$ cat config.mk
export PLATFORM = ihp-sg13g2
export DESIGN_NAME = sprite_motion_ctrl
export DESIGN_NICKNAME = d
export VERILOG_FILES = /design/src/rtl/sprite_motion_ctrl.sv
export SDC_FILE = /design/constraint.sdc
export NUM_CORES = 1
export LEC_CHECK = 0
export BUFFER_PORTS_ARGS = -buffer_cell sg13g2_buf_2
export CORE_MARGIN = 20
export CORE_UTILIZATION = 55
export DETAILED_ROUTE_END_ITERATION = 7
export HOLD_SLACK_MARGIN = 0.12
export MAX_ROUTING_LAYER = Metal4
export PLACE_DENSITY = 0.83
export SYNTH_ARGS = -nofsm -noshare
export SYNTH_HDL_FRONTEND = slang
export SYNTH_SLANG_ARGS = --single-unit
$ cat constraint.sdc
create_clock -name clk -period 3.99 [get_ports clk]
set_clock_uncertainty 0.15 [all_clocks]
set_input_delay 0.399 -clock clk [delete_from_list [all_inputs] [get_ports clk]]
set_output_delay 0.399 -clock clk [all_outputs]
set_load 0.03 [all_outputs]
$ cat src/rtl/sprite_motion_ctrl.sv
// Per-frame sprite motion: fixed-point gravity with a speed ceiling,
// floor/wall response, X-edge bounce or wrap, out-of-field detection.
module sprite_motion_ctrl #(
    parameter int INITIAL_X       = 32,
    parameter int INITIAL_Y       = 64,
    parameter int INITIAL_X_SPEED = 64,
    parameter int INITIAL_Y_SPEED = 0,
    parameter int GRAVITY         = 4,
    parameter int MAX_Y_SPEED     = 230,
    parameter int FP_SHIFT        = 6,
    parameter int X_MIN           = 0,
    parameter int X_MAX           = 575,
    parameter int Y_MAX           = 447,
    parameter int WRAP_X          = 0
) (
    input  logic               clk,
    input  logic               resetN,
    input  logic               startOfFrame,
    input  logic               enable,
    input  logic               restart,
    input  logic               floorHit,
    input  logic               wallHit,
    output logic signed [10:0] topLeftX,
    output logic signed [10:0] topLeftY,
    output logic               onFloor,
    output logic               outOfField
);

    localparam int SCALE = 1 << FP_SHIFT;
    localparam int X0    = INITIAL_X * SCALE;
    localparam int Y0    = INITIAL_Y * SCALE;
    localparam int XMINF = X_MIN * SCALE;
    localparam int XMAXF = X_MAX * SCALE;
    localparam int YMAXF = Y_MAX * SCALE;

    typedef enum logic [1:0] {
        IDLE,
        FALLING,
        ROLLING,
        DONE
    } state_t;

    state_t             r_state;
    state_t             w_state_n;
    logic signed [31:0] r_xpos;
    logic signed [31:0] r_ypos;
    logic signed [31:0] r_xspd;
    logic signed [31:0] r_yspd;
    logic signed [31:0] w_xpos_n;
    logic signed [31:0] w_ypos_n;
    logic signed [31:0] w_xspd_n;
    logic signed [31:0] w_yspd_n;
    logic signed [31:0] w_vx;
    logic signed [31:0] w_vx_abs;
    logic signed [31:0] w_vy_sum;
    logic signed [31:0] w_xsum;
    logic               r_floor_seen;
    logic               r_wall_seen;
    logic               w_floor;
    logic               w_wall;
    logic               w_active;

    assign w_active = (r_state == FALLING) || (r_state == ROLLING);
    // A hit on the strobe cycle itself belongs to the frame being closed
    assign w_floor  = r_floor_seen | floorHit;
    assign w_wall   = r_wall_seen | wallHit;
    assign w_vx_abs = w_vx[31] ? -w_vx : w_vx;

    always_ff @(posedge clk or negedge resetN) begin
        if (!resetN) begin
            r_state <= IDLE;
        end else if (restart) begin
            r_state <= IDLE;
        end else begin
            r_state <= w_state_n;
        end
    end

    always_comb begin
        w_state_n = r_state;
        w_xpos_n  = r_xpos;
        w_ypos_n  = r_ypos;
        w_xspd_n  = r_xspd;
        w_yspd_n  = r_yspd;
        w_vx      = r_xspd;
        w_vy_sum  = '0;
        w_xsum    = '0;
        if (startOfFrame) begin
            case (r_state)
                IDLE: begin
                    if (enable) w_state_n = FALLING;
                end
                FALLING, ROLLING: begin
                    w_vx     = w_wall ? -r_xspd : r_xspd;
                    w_xspd_n = w_vx;
                    if (r_state == FALLING) begin
                        if (w_floor && r_yspd >= 0) begin
                            w_yspd_n  = '0;
                            w_state_n = ROLLING;
                        end else begin
                            w_vy_sum = r_yspd + GRAVITY;
                            w_yspd_n = (w_vy_sum > MAX_Y_SPEED)
                                     ? MAX_Y_SPEED : w_vy_sum;
                        end
                    end else if (!w_floor) begin
                        w_state_n = FALLING;
                    end
                    w_xsum   = r_xpos + w_vx;
                    w_xpos_n = w_xsum;
                    w_ypos_n = r_ypos + w_yspd_n;
                    if (WRAP_X != 0) begin
                        if (w_xsum > XMAXF)      w_xpos_n = XMINF;
                        else if (w_xsum < XMINF) w_xpos_n = XMAXF;
                    end else if (w_xsum < XMINF) begin
                        w_xpos_n = XMINF;
                        w_xspd_n = w_vx_abs;
                    end else if (w_xsum > XMAXF) begin
                        w_xpos_n = XMAXF;
                        w_xspd_n = -w_vx_abs;
                    end
                    if (w_ypos_n >= YMAXF) w_state_n = DONE;
                end
                default: ;
            endcase
        end
    end

    always_ff @(posedge clk or negedge resetN) begin
        if (!resetN) begin
            r_xpos <= X0;
            r_ypos <= Y0;
            r_xspd <= INITIAL_X_SPEED;
            r_yspd <= INITIAL_Y_SPEED;
        end else if (restart) begin
            r_xpos <= X0;
            r_ypos <= Y0;
            r_xspd <= INITIAL_X_SPEED;
            r_yspd <= INITIAL_Y_SPEED;
        end else begin
            r_xpos <= w_xpos_n;
            r_ypos <= w_ypos_n;
            r_xspd <= w_xspd_n;
            r_yspd <= w_yspd_n;
        end
    end

    // Hits outside FALLING/ROLLING are dropped so no stale flag survives
    always_ff @(posedge clk or negedge resetN) begin
        if (!resetN) begin
            r_floor_seen <= 1'b0;
            r_wall_seen  <= 1'b0;
        end else if (restart || startOfFrame) begin
            r_floor_seen <= 1'b0;
            r_wall_seen  <= 1'b0;
        end else if (w_active) begin
            r_floor_seen <= r_floor_seen | floorHit;
            r_wall_seen  <= r_wall_seen | wallHit;
        end
    end

    assign topLeftX   = 11'(r_xpos >>> FP_SHIFT);
    assign topLeftY   = 11'(r_ypos >>> FP_SHIFT);
    assign onFloor    = (r_state == ROLLING);
    assign outOfField = (r_state == DONE);

endmodule
==> results of run 1 <==
-- metrics by stage --
stage,TNS [ns],worst slack (ns)
after detailed placement,-2.25,-0.177
after global placement,-0.0732,-0.0336
after CTS,0,0.00795
after floorplan,0,0.496
after global routing,-1.43,-0.0999
final,0,0.0850
-- synthesized netlist by cell type, types with 5 or more instances --
library cell	count
nor2_1	237
buf_2	39
nand4_1	48
and2_1	46
nor3_1	93
or4_1	8
nor4_1	42
nand3_1	81
a221oi_1	50
and3_1	16
mux2_1	28
nor2b_1	29
nand2b_1	38
o21ai_1	158
buf_8	9
buf_1	236
dfrbpq_1	115
or2_1	38
nand3b_1	18
or3_1	20
and4_1	13
xor2_1	23
a22oi_1	39
nand2_1	139
a21oi_2	5
nor4_2	7
a21o_1	58
xnor2_1	98
buf_4	29
a21oi_1	143
inv_1	73
-- registers in the layout, summed over array words and instances (netlist names) --
| register | flops |
|---|---|
| r_wall_seen | 1 |
| r_xspd | 31 |
| r_yspd | 32 |
| r_state | 2 |
| r_ypos | 32 |
| r_floor_seen | 1 |
| r_xpos | 16 |
-- routing by layer --
| layer | up-vias | wire, µm |
|---|---|---|
| Metal5 | - | 0 |
| Metal4 | 0 | 5430 |
| Metal3 | 949 | 22000 |
| Metal2 | 6782 | 25600 |
| Metal1 | 6891 | - |
-- area by class of cell --
type                    instances  area, µm²
tie cells                       1       7.26
clock buffers                  49       1500
inverters                      73        397
clock inverters                13       70.8
repair buffers                292       2360
multi-input cells            1478      15000
fillers                      2275      17300
flip-flops and latches        115       5640
-- timing repair --
action                                  in CTS  in global routing
hold endpoints to repair                     7                  0
setup buffers                                1                 38
endpoints found under the setup margin      18                 52
gates resized for setup                      1                 46
hold buffers                                 4                  0
pin swaps                                    6                 33
cloned                                       0                  0
-- cell families (layout without fill, tap and decap cells) --
family	after synthesis	in the layout	share of synthesized area
muxes	28	28	0.0215
AOI/OAI and AO/OA	453	453	0.199
buffers and inverters	387	427	0.133
other	1	1	0.000308
DFF	115	115	0.239
and+or+nand+nor	876	876	0.333
xor gates and xnor gates	121	121	0.0745
-- critical path, delay by kind of cell (launching register included) --
family / cells / cell delay, ns
DFF: 1 / 0.25
AOI/OAI and AO/OA: 8 / 1.36
buffers and inverters: 6 / 0.80
and+or+nand+nor: 9 / 1.20
-- power groups by stage --
stage / Sequential [mW] / Clock, mW / Combinational (mW)
6_report: 1.66 / 1.72 / 0.682
5_1_grt: 1.66 / 1.78 / 0.745
4_1_cts: 1.66 / 1.71 / 0.644
3_5_place_dp: 1.67 / 0 / 0.634
3_3_place_gp: 1.67 / 0 / 0.618
2_1_floorplan: 1.64 / 0 / 0.525
-- worst paths after layout --
check                                   from            to  slack (ns)  depth (start not counted)
min in group asynchronous             resetN    r_xpos[11]        0.49                          2
worst max-delay path              r_yspd[26]    r_state[1]        0.08                         23
worst min register to register  r_floor_seen  r_floor_seen        0.15                          2
worst min-delay path            r_floor_seen  r_floor_seen        0.15                          2
worst max register to register    r_yspd[26]    r_state[1]        0.08                         23
max in group asynchronous             resetN    r_ypos[24]        2.20                          6
==> reports/metrics.yaml, run 1 <==
final_layout:
  final_cells: 2021
  utilization: 0.591
  fin_nets: 2017
  mostFrequentLayoutCell: "nor2_1"
  area_delta_synth_final_pct: 5.83
  final_area_um2: 25000
  drive_above_1_share: 0.0752
  diodes: 0
  layout_common_cells: "nor2_1 (235), buf_1 (226), o21ai_1 (158)"
route:
  vias: 14622
  drt-total-wl_um: 53100
  vias_per_cell: 7.24
  firstDrtPassIters: 5
  wl_per_cell_um: 26.3
  drt_iter0_drc: 1409
  drc: 0
  final_antenna_net_count: 0
run:
  cap_violations: 0
min_path:
  hold_path_class: "reg2reg"
critical_path:
  critPathSlowestCell: "a221oi_1"
  crit_chain: "nand4_1 -> buf_2 -> nor4_2 -> nand4_1 -> buf_1 -> a221oi_1 -> buf_4 -> buf_1 -> nand2_1 -> buf_2 -> o21ai_1 -> a22oi_1 -> a221oi_1 -> o21ai_1 -> nand4_1 -> nand3_1 -> o21ai_1 -> buf_1 -> a21o_1 -> nand4_1 -> nand3_1 -> nor4_1 -> a221oi_1"
  required_ns: 4.07
  cp-start-kind: "flip-flop"
  slowest_delay_ns: 0.28
  critical_path_class: "reg2reg"
  cp_max_fo: 8
  cp-end-kind: "flip-flop"
  arrival_ns: 3.99
  crit_top_cell: "nand4_1"
grt:
  grt_util_metal3: 0.164
  grt_max_degree: 17
  grt_pass1_vias: 13407
  groute.usage.overall: 0.155
  busiest_layer: "Metal2"
  metal4_usage: 0.00934
  grt_first_pass_wirelength_um: 84100
  grt-ovfl-total: 0
  antenna_found_initial: 0
  metal2_usage: 0.289
sta:
  tightest_slew_ns: 0.423
  relSlewSlack: 0.831
  fmax_ghz: 0.256
  finalSetupViolCount: 0
  hold_slack_ns: 0.151
  drv_fanout: 1
  finalMaxSlewViolations: 0
  fin_crit_ns: 3.91
  hold_viol_final: 0
  layout_worst_path_cycle_share: 0.979
power_and_ir_drop:
  p_int_mw: 3.06
  ir_worst_vdd_mv: 3.48
  powerDensity_nw_per_um2: 163
  power.switching_mw: 1.00
  p_clk_frac: 0.423
  total_power_mw: 4.06
  p_sw_frac: 0.247
  combPwrFrac: 0.168
  p_leak_nw: 1220
  power_frac_seq: 0.409
clocking:
  cts_tree: "done"
  clock_latency_ns: 0.38
  clkTransAtPathRegs_ns: 0.02
  cts_root_buf: "buf_8"
  cts_max_level: 5
  cts_buffers: 49
  cts_sinks: 115
  cts_buffer_depth: 3
placed_design:
  dp.cells: 1916
  dp_hpwl_um: 39700
  placed_area_um2: 22700
  place.gp.congestion: 0.600
  io_buffers: 29
yosys:
  ys_seq_elements: 115
  syn_nets: 1988
  synthCells: 1981
  yosysTopAreaCell: "dfrbpq_1"
  yosys_most_used_dff: "dfrbpq_1"
  ys_seq_area_frac: 0.239
  yosys_warnings: 1
  yosys-top-cells-area: "dfrbpq_1 (24%), nor2_1 (7.3%), buf_1 (7.3%)"
  synth_cell_type_count: 35
  netlist.area_leader.share: 0.239
  synth.avg_cell_area_um2: 11.9
  syn_area_um2: 23600
die:
  core_area_um2: 42200
  die_y_um: 247
  rows: 54
  fp.dieW_um: 247
  taps: 0
  io_pins: 31
  start_util: 0.558
  die_area_um2: 61000
status:
  violations: "max-fanout violations"
  status: "finished with violations"
(Power assumes the default switching activity.)
==> run 2, diff against run 1 <==
- ABC_AREA: not set -> 1
- PLACE_DENSITY: 0.83 -> 0.84
==> reports/metrics.yaml, run 2 <==
run:
  cap_violations: 0  # unchanged
critical_path:
  r2r-start: "r_xspd[2]"  # was r_yspd[26]
  cp_max_fo: 6  # was 8
  crit_end: "r_xspd[6]"  # was r_state[1]
  r2r_setup_slack_ns: -2.90  # was 0.08 ns
  arrival_ns: 6.88  # was 3.99 ns
  startpoint: "r_xspd[2]"  # was r_yspd[26]
  cp-start-kind: "flip-flop"  # unchanged
  crit_top_cell: "nor2_2"  # was nand4_1
  cp-end-kind: "flip-flop"  # unchanged
  slowest_delay_ns: 0.42  # was 0.28 ns
  critical_path_class: "reg2reg"  # unchanged
  required_ns: 3.99  # was 4.07 ns
  rr_worst_depth: 60  # was 23
  r2r_end: "r_xspd[6]"  # was r_state[1]
  critPathSlowestCell: "o21ai_1"  # was a221oi_1
sta:
  relSlewSlack: 0.802  # was 0.831
  fmax_ghz: 0.145  # was 0.256 GHz
  tightest_slew_ns: 0.497  # was 0.423 ns
  layout_worst_path_cycle_share: 1.73  # was 0.979
  fin_crit_ns: 6.89  # was 3.91 ns
  rsz0062_at_grt: "true"
  drv_fanout: 1  # unchanged
  finalMaxSlewViolations: 0  # unchanged
  hold_viol_final: 0  # unchanged
  hold_slack_ns: 0.138  # was 0.151 ns
  layout_setup_ws_ns: -2.90  # was 0.0850 ns
  finalSetupViolCount: 70  # was 0
yosys:
  synth_commonest_cells: "nand2_1 (330), o21ai_1 (223), inv_1 (192)"  # was nor2_1 (237), buf_1 (236), o21ai_1 (158)
  yosys_warnings: 1  # unchanged
  netlist.area_leader.share: 0.310  # was 0.239
  synth_cell_type_count: 34  # was 35
  yosys_most_used_dff: "dfrbpq_1"  # unchanged
  ys_seq_elements: 115  # unchanged
  synth.avg_cell_area_um2: 11.5  # was 11.9 µm²
  syn_area_um2: 18200  # was 23600 µm²
  yosys-top-cells-area: "dfrbpq_1 (31%), nand2_1 (13%), o21ai_1 (11%)"  # was dfrbpq_1 (24%), nor2_1 (7.3%), buf_1 (7.3%)
  ys_seq_area_frac: 0.310  # was 0.239
  synthCells: 1578  # was 1981
  syn_nets: 1585  # was 1988
  yosysTopAreaCell: "dfrbpq_1"  # unchanged
  yosysMostFrequentCell: "nand2_1"  # was nor2_1
clocking:
  clkTransAtPathRegs_ns: 0.03  # was 0.02 ns
  cts_buffers: 49  # unchanged
  cts_sinks: 115  # unchanged
  cts_buffer_depth: 3  # unchanged
  clock_latency_ns: 0.42  # was 0.38 ns
  cts_root_buf: "buf_8"  # unchanged
  cts_tree: "done"  # unchanged
  cts_max_level: 5  # unchanged
grt:
  antenna_found_initial: 0  # unchanged
  grt_pass1_vias: 14223  # was 13407
  grt_first_pass_wirelength_um: 97900  # was 84100 µm
  grt-ovfl-total: 0  # unchanged
  groute.usage.overall: 0.239  # was 0.155
  grt_max_degree: 17  # unchanged
status:
  status: "finished with violations"  # unchanged
  violations: "design-rule violations, max-fanout violations, negative setup slack"  # was max-fanout violations
min_path:
  hold_path_class: "in2reg"  # was reg2reg
  worstHoldStart: "wallHit"  # was r_floor_seen
power_and_ir_drop:
  combPwrFrac: 0.411  # was 0.168
  p_sw_frac: 0.382  # was 0.247
  total_power_mw: 6.19  # was 4.06 mW
  power_frac_seq: 0.289  # was 0.409
  power.switching_mw: 2.37  # was 1.00 mW
  ir_worst_vdd_mv: 9.47  # was 3.48 mV
  powerDensity_nw_per_um2: 232  # was 163 nW/µm²
  p_leak_nw: 655  # was 1220 nW
  p_clk_frac: 0.300  # was 0.423
  p_int_mw: 3.82  # was 3.06 mW
final_layout:
  final_area_um2: 26600  # was 25000 µm²
  layout_common_cells: "buf_1 (708), nand2_1 (243), o21ai_1 (223)"  # was nor2_1 (235), buf_1 (226), o21ai_1 (158)
  area_delta_synth_final_pct: 46.5  # was 5.83%
  mostFrequentLayoutCell: "buf_1"  # was nor2_1
  diodes: 0  # unchanged
  top_regs: "r_ypos: 32 flops, r_yspd: 32 flops, r_xspd: 31 flops"  # unchanged
  fin_nets: 2378  # was 2017
  drive_above_1_share: 0.164  # was 0.0752
die:
  taps: 0  # unchanged
  die_area_um2: 49200  # was 61000 µm²
  core_area_um2: 32200  # was 42200 µm²
  io_pins: 31  # unchanged
  start_util: 0.564  # was 0.558
  fp.dieW_um: 222  # was 247 µm
  die_y_um: 222  # was 247 µm
  rows: 47  # was 54
route:
  firstDrtPassIters: 8  # was 5
  final_antenna_net_count: 0  # unchanged
  wl_per_cell_um: 38.3  # was 26.3 µm
  drt-total-wl_um: 91200  # was 53100 µm
  drc: 3  # was 0
  vias_per_cell: 7.70  # was 7.24
  vias: 18330  # was 14622
  drt_iter0_drc: 3318  # was 1409
placed_design:
  place.gp.congestion: 0.595  # was 0.600
  dp_hpwl_um: 33000  # was 39700 µm
  io_buffers: 29  # unchanged
  placed_area_um2: 21700  # was 22700 µm²
[run 2: cell type report]
class                   instances  area [µm²]
repair buffers                824        6960
tie cells                       1        7.26
clock inverters                13        70.8
inverters                     224        1380
clock buffers                  49        1500
fillers                       879        5600
flip-flops and latches        115        5640
multi-input cells            1156       11100
[run 2: worst min-delay path by stage]
| stage | cells past startpoint | to | slack [ns] |
|---|---|---|---|
| after global routing | 1 | r_yspd[11] | 0.13 |
| after CTS | 2 | r_xpos[0] | 0.12 |
| after floorplan | 2 | r_xpos[0] | 0.1 |
| final | 4 | r_wall_seen | 0.14 |
| after global placement | 2 | r_xpos[0] | 0.11 |
| after detailed placement | 2 | r_xpos[0] | 0.12 |
[run 2: metrics by stage]
step                      utilization  instances  TNS, ns  setup WS, ns
final                           0.826       2382  -141.38         -2.90
after global routing            0.826       2382  -144.67         -2.88
after CTS                       0.762       2229   -38.25        -0.834
after detailed placement        0.673       2020   -37.07        -0.921
after global placement          0.673       2020   -25.28        -0.678
after floorplan                     -       1578   -42.44        -0.994
[run 2: cell families (layout without fill, tap and decap cells)]
group | Yosys count | after routing | synth area share
AOI/OAI and AO/OA | 366 | 366 | 0.189
xor gates and xnor gates | 80 | 80 | 0.0639
buffers and inverters | 306 | 1110 | 0.115
DFF | 115 | 115 | 0.310
muxes | 15 | 15 | 0.0150
other | 1 | 1 | 0.000399
and+or+nand+nor | 695 | 695 | 0.308
[run 2: what timing repair did]
item / 4_1_cts / 5_1_grt
hold buffers: 1 / 0
gates resized for setup: 51 / 171
setup endpoints to repair: 61 / 68
endpoints found under the hold margin: 2 / 0
setup buffers: 146 / 210
pin swaps: 27 / 113
[run 2: routing by layer]
layer   vias up  global-route usage  wire [µm]
Metal1     6733                   -          -
Metal2     7778               0.423      30300
Metal3     3819               0.224      33800
Metal4        0              0.0748      27100
Metal5        -                   -          0
[run 2: worst max-delay path, delay by kind of cell, from the launching register on]
| family | cells | cell delay (ns) |
|---|---|---|
| AOI/OAI and AO/OA | 3 | 0.65 |
| xor gates and xnor gates | 1 | 0.23 |
| buffers and inverters | 28 | 1.92 |
| and+or+nand+nor | 28 | 3.31 |
| DFF | 1 | 0.22 |
[run 2: power groups by stage]
stage	Clock, mW	Combinational, mW	Sequential [mW]
after floorplan	0	1.13	1.76
after global placement	0	1.54	1.77
after detailed placement	0	1.63	1.77
after CTS	1.71	1.78	1.76
after global routing	1.87	2.58	1.79
final	1.86	2.54	1.79
==> run 3, diff against run 2 <==
- ABC_AREA: 1 -> 0
- GPL_TIMING_DRIVEN: not set -> 1
- PLACE_DENSITY: 0.84 -> 0.83
- clock period: 3.99 -> 6.95 ns (I/O delays scaled with it)
==> reports/metrics.yaml, run 3 (synthesized netlist as in run 1, its figures left out) <==
status:
  status: "finished with violations"  # unchanged
  violations: "max-fanout violations"  # was design-rule violations, max-fanout violations, negative setup slack
die:
  die_y_um: 247  # was 222 µm
  taps: 0  # unchanged
  io_pins: 31  # unchanged
  core_area_um2: 42200  # was 32200 µm²
  die_area_um2: 61000  # was 49200 µm²
  fp.dieW_um: 247  # was 222 µm
  rows: 54  # was 47
  start_util: 0.558  # was 0.564
critical_path:
  critPathSlowestCell: "nor4_1"  # was o21ai_1
  crit_buf_inv: 3  # was 28
  crit_top_cell: "buf_1"  # was nor2_2
  cp-end-kind: "flip-flop"  # unchanged
  cp_max_fo: 8  # was 6
  arrival_ns: 5.54  # was 6.88 ns
  slowest_delay_ns: 0.62  # was 0.42 ns
  r2r_setup_slack_ns: 1.51  # was -2.90 ns
  r2r_end: "r_xpos[5]"  # was r_xspd[6]
  required_ns: 7.05  # was 3.99 ns
  rr_worst_depth: 18  # was 60
  cp-start-kind: "flip-flop"  # unchanged
  r2r-start: "r_xspd[3]"  # was r_xspd[2]
  crit_chain: "nor4_2 -> nand4_1 -> nor4_1 -> nand4_1 -> or4_1 -> nor2_1 -> nand2_1 -> o21ai_1 -> a22oi_1 -> nor4_1 -> xor2_1 -> buf_1 -> buf_1 -> nand2_1 -> nor2_1 -> buf_1 -> a21o_1 -> a21o_1"
  critical_path_class: "reg2reg"  # unchanged
  cpLargestDelayFamily: "simple AND/OR/NAND/NOR gates"  # unchanged
route:
  firstDrtPassIters: 5  # was 8
  drt-total-wl_um: 51300  # was 91200 µm
  vias_per_cell: 7.35  # was 7.70
  drc: 0  # was 3
  final_antenna_net_count: 0  # unchanged
  vias: 14055  # was 18330
  drt_iter0_drc: 1157  # was 3318
  wl_per_cell_um: 26.8  # was 38.3 µm
clocking:
  cts_root_buf: "buf_8"  # unchanged
  clock_latency_ns: 0.37  # was 0.42 ns
  cts_hold_buf: 0  # was 1
  cts_buffers: 49  # unchanged
  cts_max_level: 5  # unchanged
  clkTransAtPathRegs_ns: 0.02  # was 0.03 ns
  cts_sinks: 115  # unchanged
  cts_resized: 0  # was 51
  cts_buffer_depth: 3  # unchanged
  cts_tree: "done"  # unchanged
  cts_setup_buffers: 0  # was 146
sta:
  fmax_ghz: 0.184  # was 0.145 GHz
  finalSetupViolCount: 0  # was 70
  fin_crit_ns: 5.44  # was 6.89 ns
  tightest_slew_ns: 0.707  # was 0.497 ns
  drv_fanout: 1  # unchanged
  relSlewSlack: 0.718  # was 0.802
  final.setup.tns_ns: 0  # was -141.38 ns
  layout_setup_ws_ns: 1.51  # was -2.90 ns
  layout_worst_path_cycle_share: 0.783  # was 1.73
  hold_viol_final: 0  # unchanged
  rsz0062_at_grt: "false"  # was true
  finalMaxSlewViolations: 0  # unchanged
placed_design:
  dp_hpwl_um: 39000  # was 33000 µm
  place.gp.congestion: 0.583  # was 0.595
  io_buffers: 29  # unchanged
  post-place-ws_ns: 1.62  # was -0.921 ns
final_layout:
  layout_common_cells: "nor2_1 (237), o21ai_1 (158), buf_1 (154)"  # was buf_1 (708), nand2_1 (243), o21ai_1 (223)
  multi_input_area_um2: 14800  # was 11100 µm²
  mostFrequentLayoutCell: "nor2_1"  # was buf_1
  utilization: 0.563  # was 0.826
  fin_nets: 1908  # was 2378
  top_regs: "r_ypos: 32 flops, r_yspd: 32 flops, r_xspd: 31 flops"  # unchanged
  drive_above_1_share: 0.0486  # was 0.164
  diodes: 0  # unchanged
  area_delta_synth_final_pct: 0.892  # was 46.5%
  regArea_um2: 5630  # was 5640 µm²
  num-fill-cells: 2381  # was 879
min_path:
  hold_path_class: "reg2reg"  # was in2reg
  holdPathEnd: "r_floor_seen"  # was r_wall_seen
  worstHoldStart: "r_floor_seen"  # was wallHit
  holdPathStages: 2  # was 4
power_and_ir_drop:
  powerDensity_nw_per_um2: 96.8  # was 232 nW/µm²
  ir_worst_vdd_mv: 2.33  # was 9.47 mV
  p_leak_nw: 1270  # was 655 nW
  total_power_mw: 2.30  # was 6.19 mW
grt:
  grt-ovfl-total: 0  # unchanged
  grt_max_degree: 17  # unchanged
  grt_pass1_vias: 13070  # was 14223
  groute.usage.overall: 0.151  # was 0.239
  antenna_found_initial: 0  # unchanged
  grt_first_pass_wirelength_um: 82600  # was 97900 µm
run:
  cap_violations: 0  # unchanged
-- run 3: through the flow --
| step | area [µm²] | std cells | hold WS, ns |
|---|---|---|---|
| 2_1_floorplan | 23600 | 1981 | 0.124 |
| 3_3_place_gp | 22200 | 1850 | 0.137 |
| 3_5_place_dp | 22200 | 1850 | 0.140 |
| 4_1_cts | 23800 | 1912 | 0.159 |
| 5_1_grt | 23800 | 1912 | 0.183 |
| 6_report | 23800 | 1912 | 0.161 |
-- run 3: cell type report --
type | instances | area share
clock inverter | 13 | 0.00297
multi-input combinational | 1478 | 0.622
tie | 1 | 0.000305
clock buffer | 49 | 0.0632
inverter | 73 | 0.0167
sequential | 115 | 0.237
timing repair buffer | 183 | 0.0580
-- run 3: power breakdown --
| part | switching [mW] | internal [mW] |
|---|---|---|
| combinational | 0.248 | 0.124 |
| sequential | 0.0228 | 0.930 |
| clock | 0.290 | 0.687 |
| total | 0.561 | 1.74 |
-- run 3: worst max path at each step --
stage                             to      start  cells after the start
after floorplan           r_xspd[24]    wallHit                     24
after global placement     r_xpos[5]    wallHit                     21
after detailed placement   r_xpos[5]    wallHit                     21
after CTS                  r_xpos[5]  r_xspd[3]                     18
after global routing       r_xpos[5]  r_xspd[3]                     18
final                      r_xpos[5]  r_xspd[3]                     18
-- run 3: routing by layer --
layer   vias to the layer above  track usage  wire (µm)
Metal5                        -            -          0
Metal4                        0       0.0123       5360
Metal3                      923        0.157      21200
Metal2                     6475        0.283      24800
Metal1                     6657            -          -
-- run 3: tightest hold or removal path, cell delays in order (launching register included) --
cell	delay, ns
dfrbpq_1	0.18
a21oi_1	0.06
nor3_1	0.04
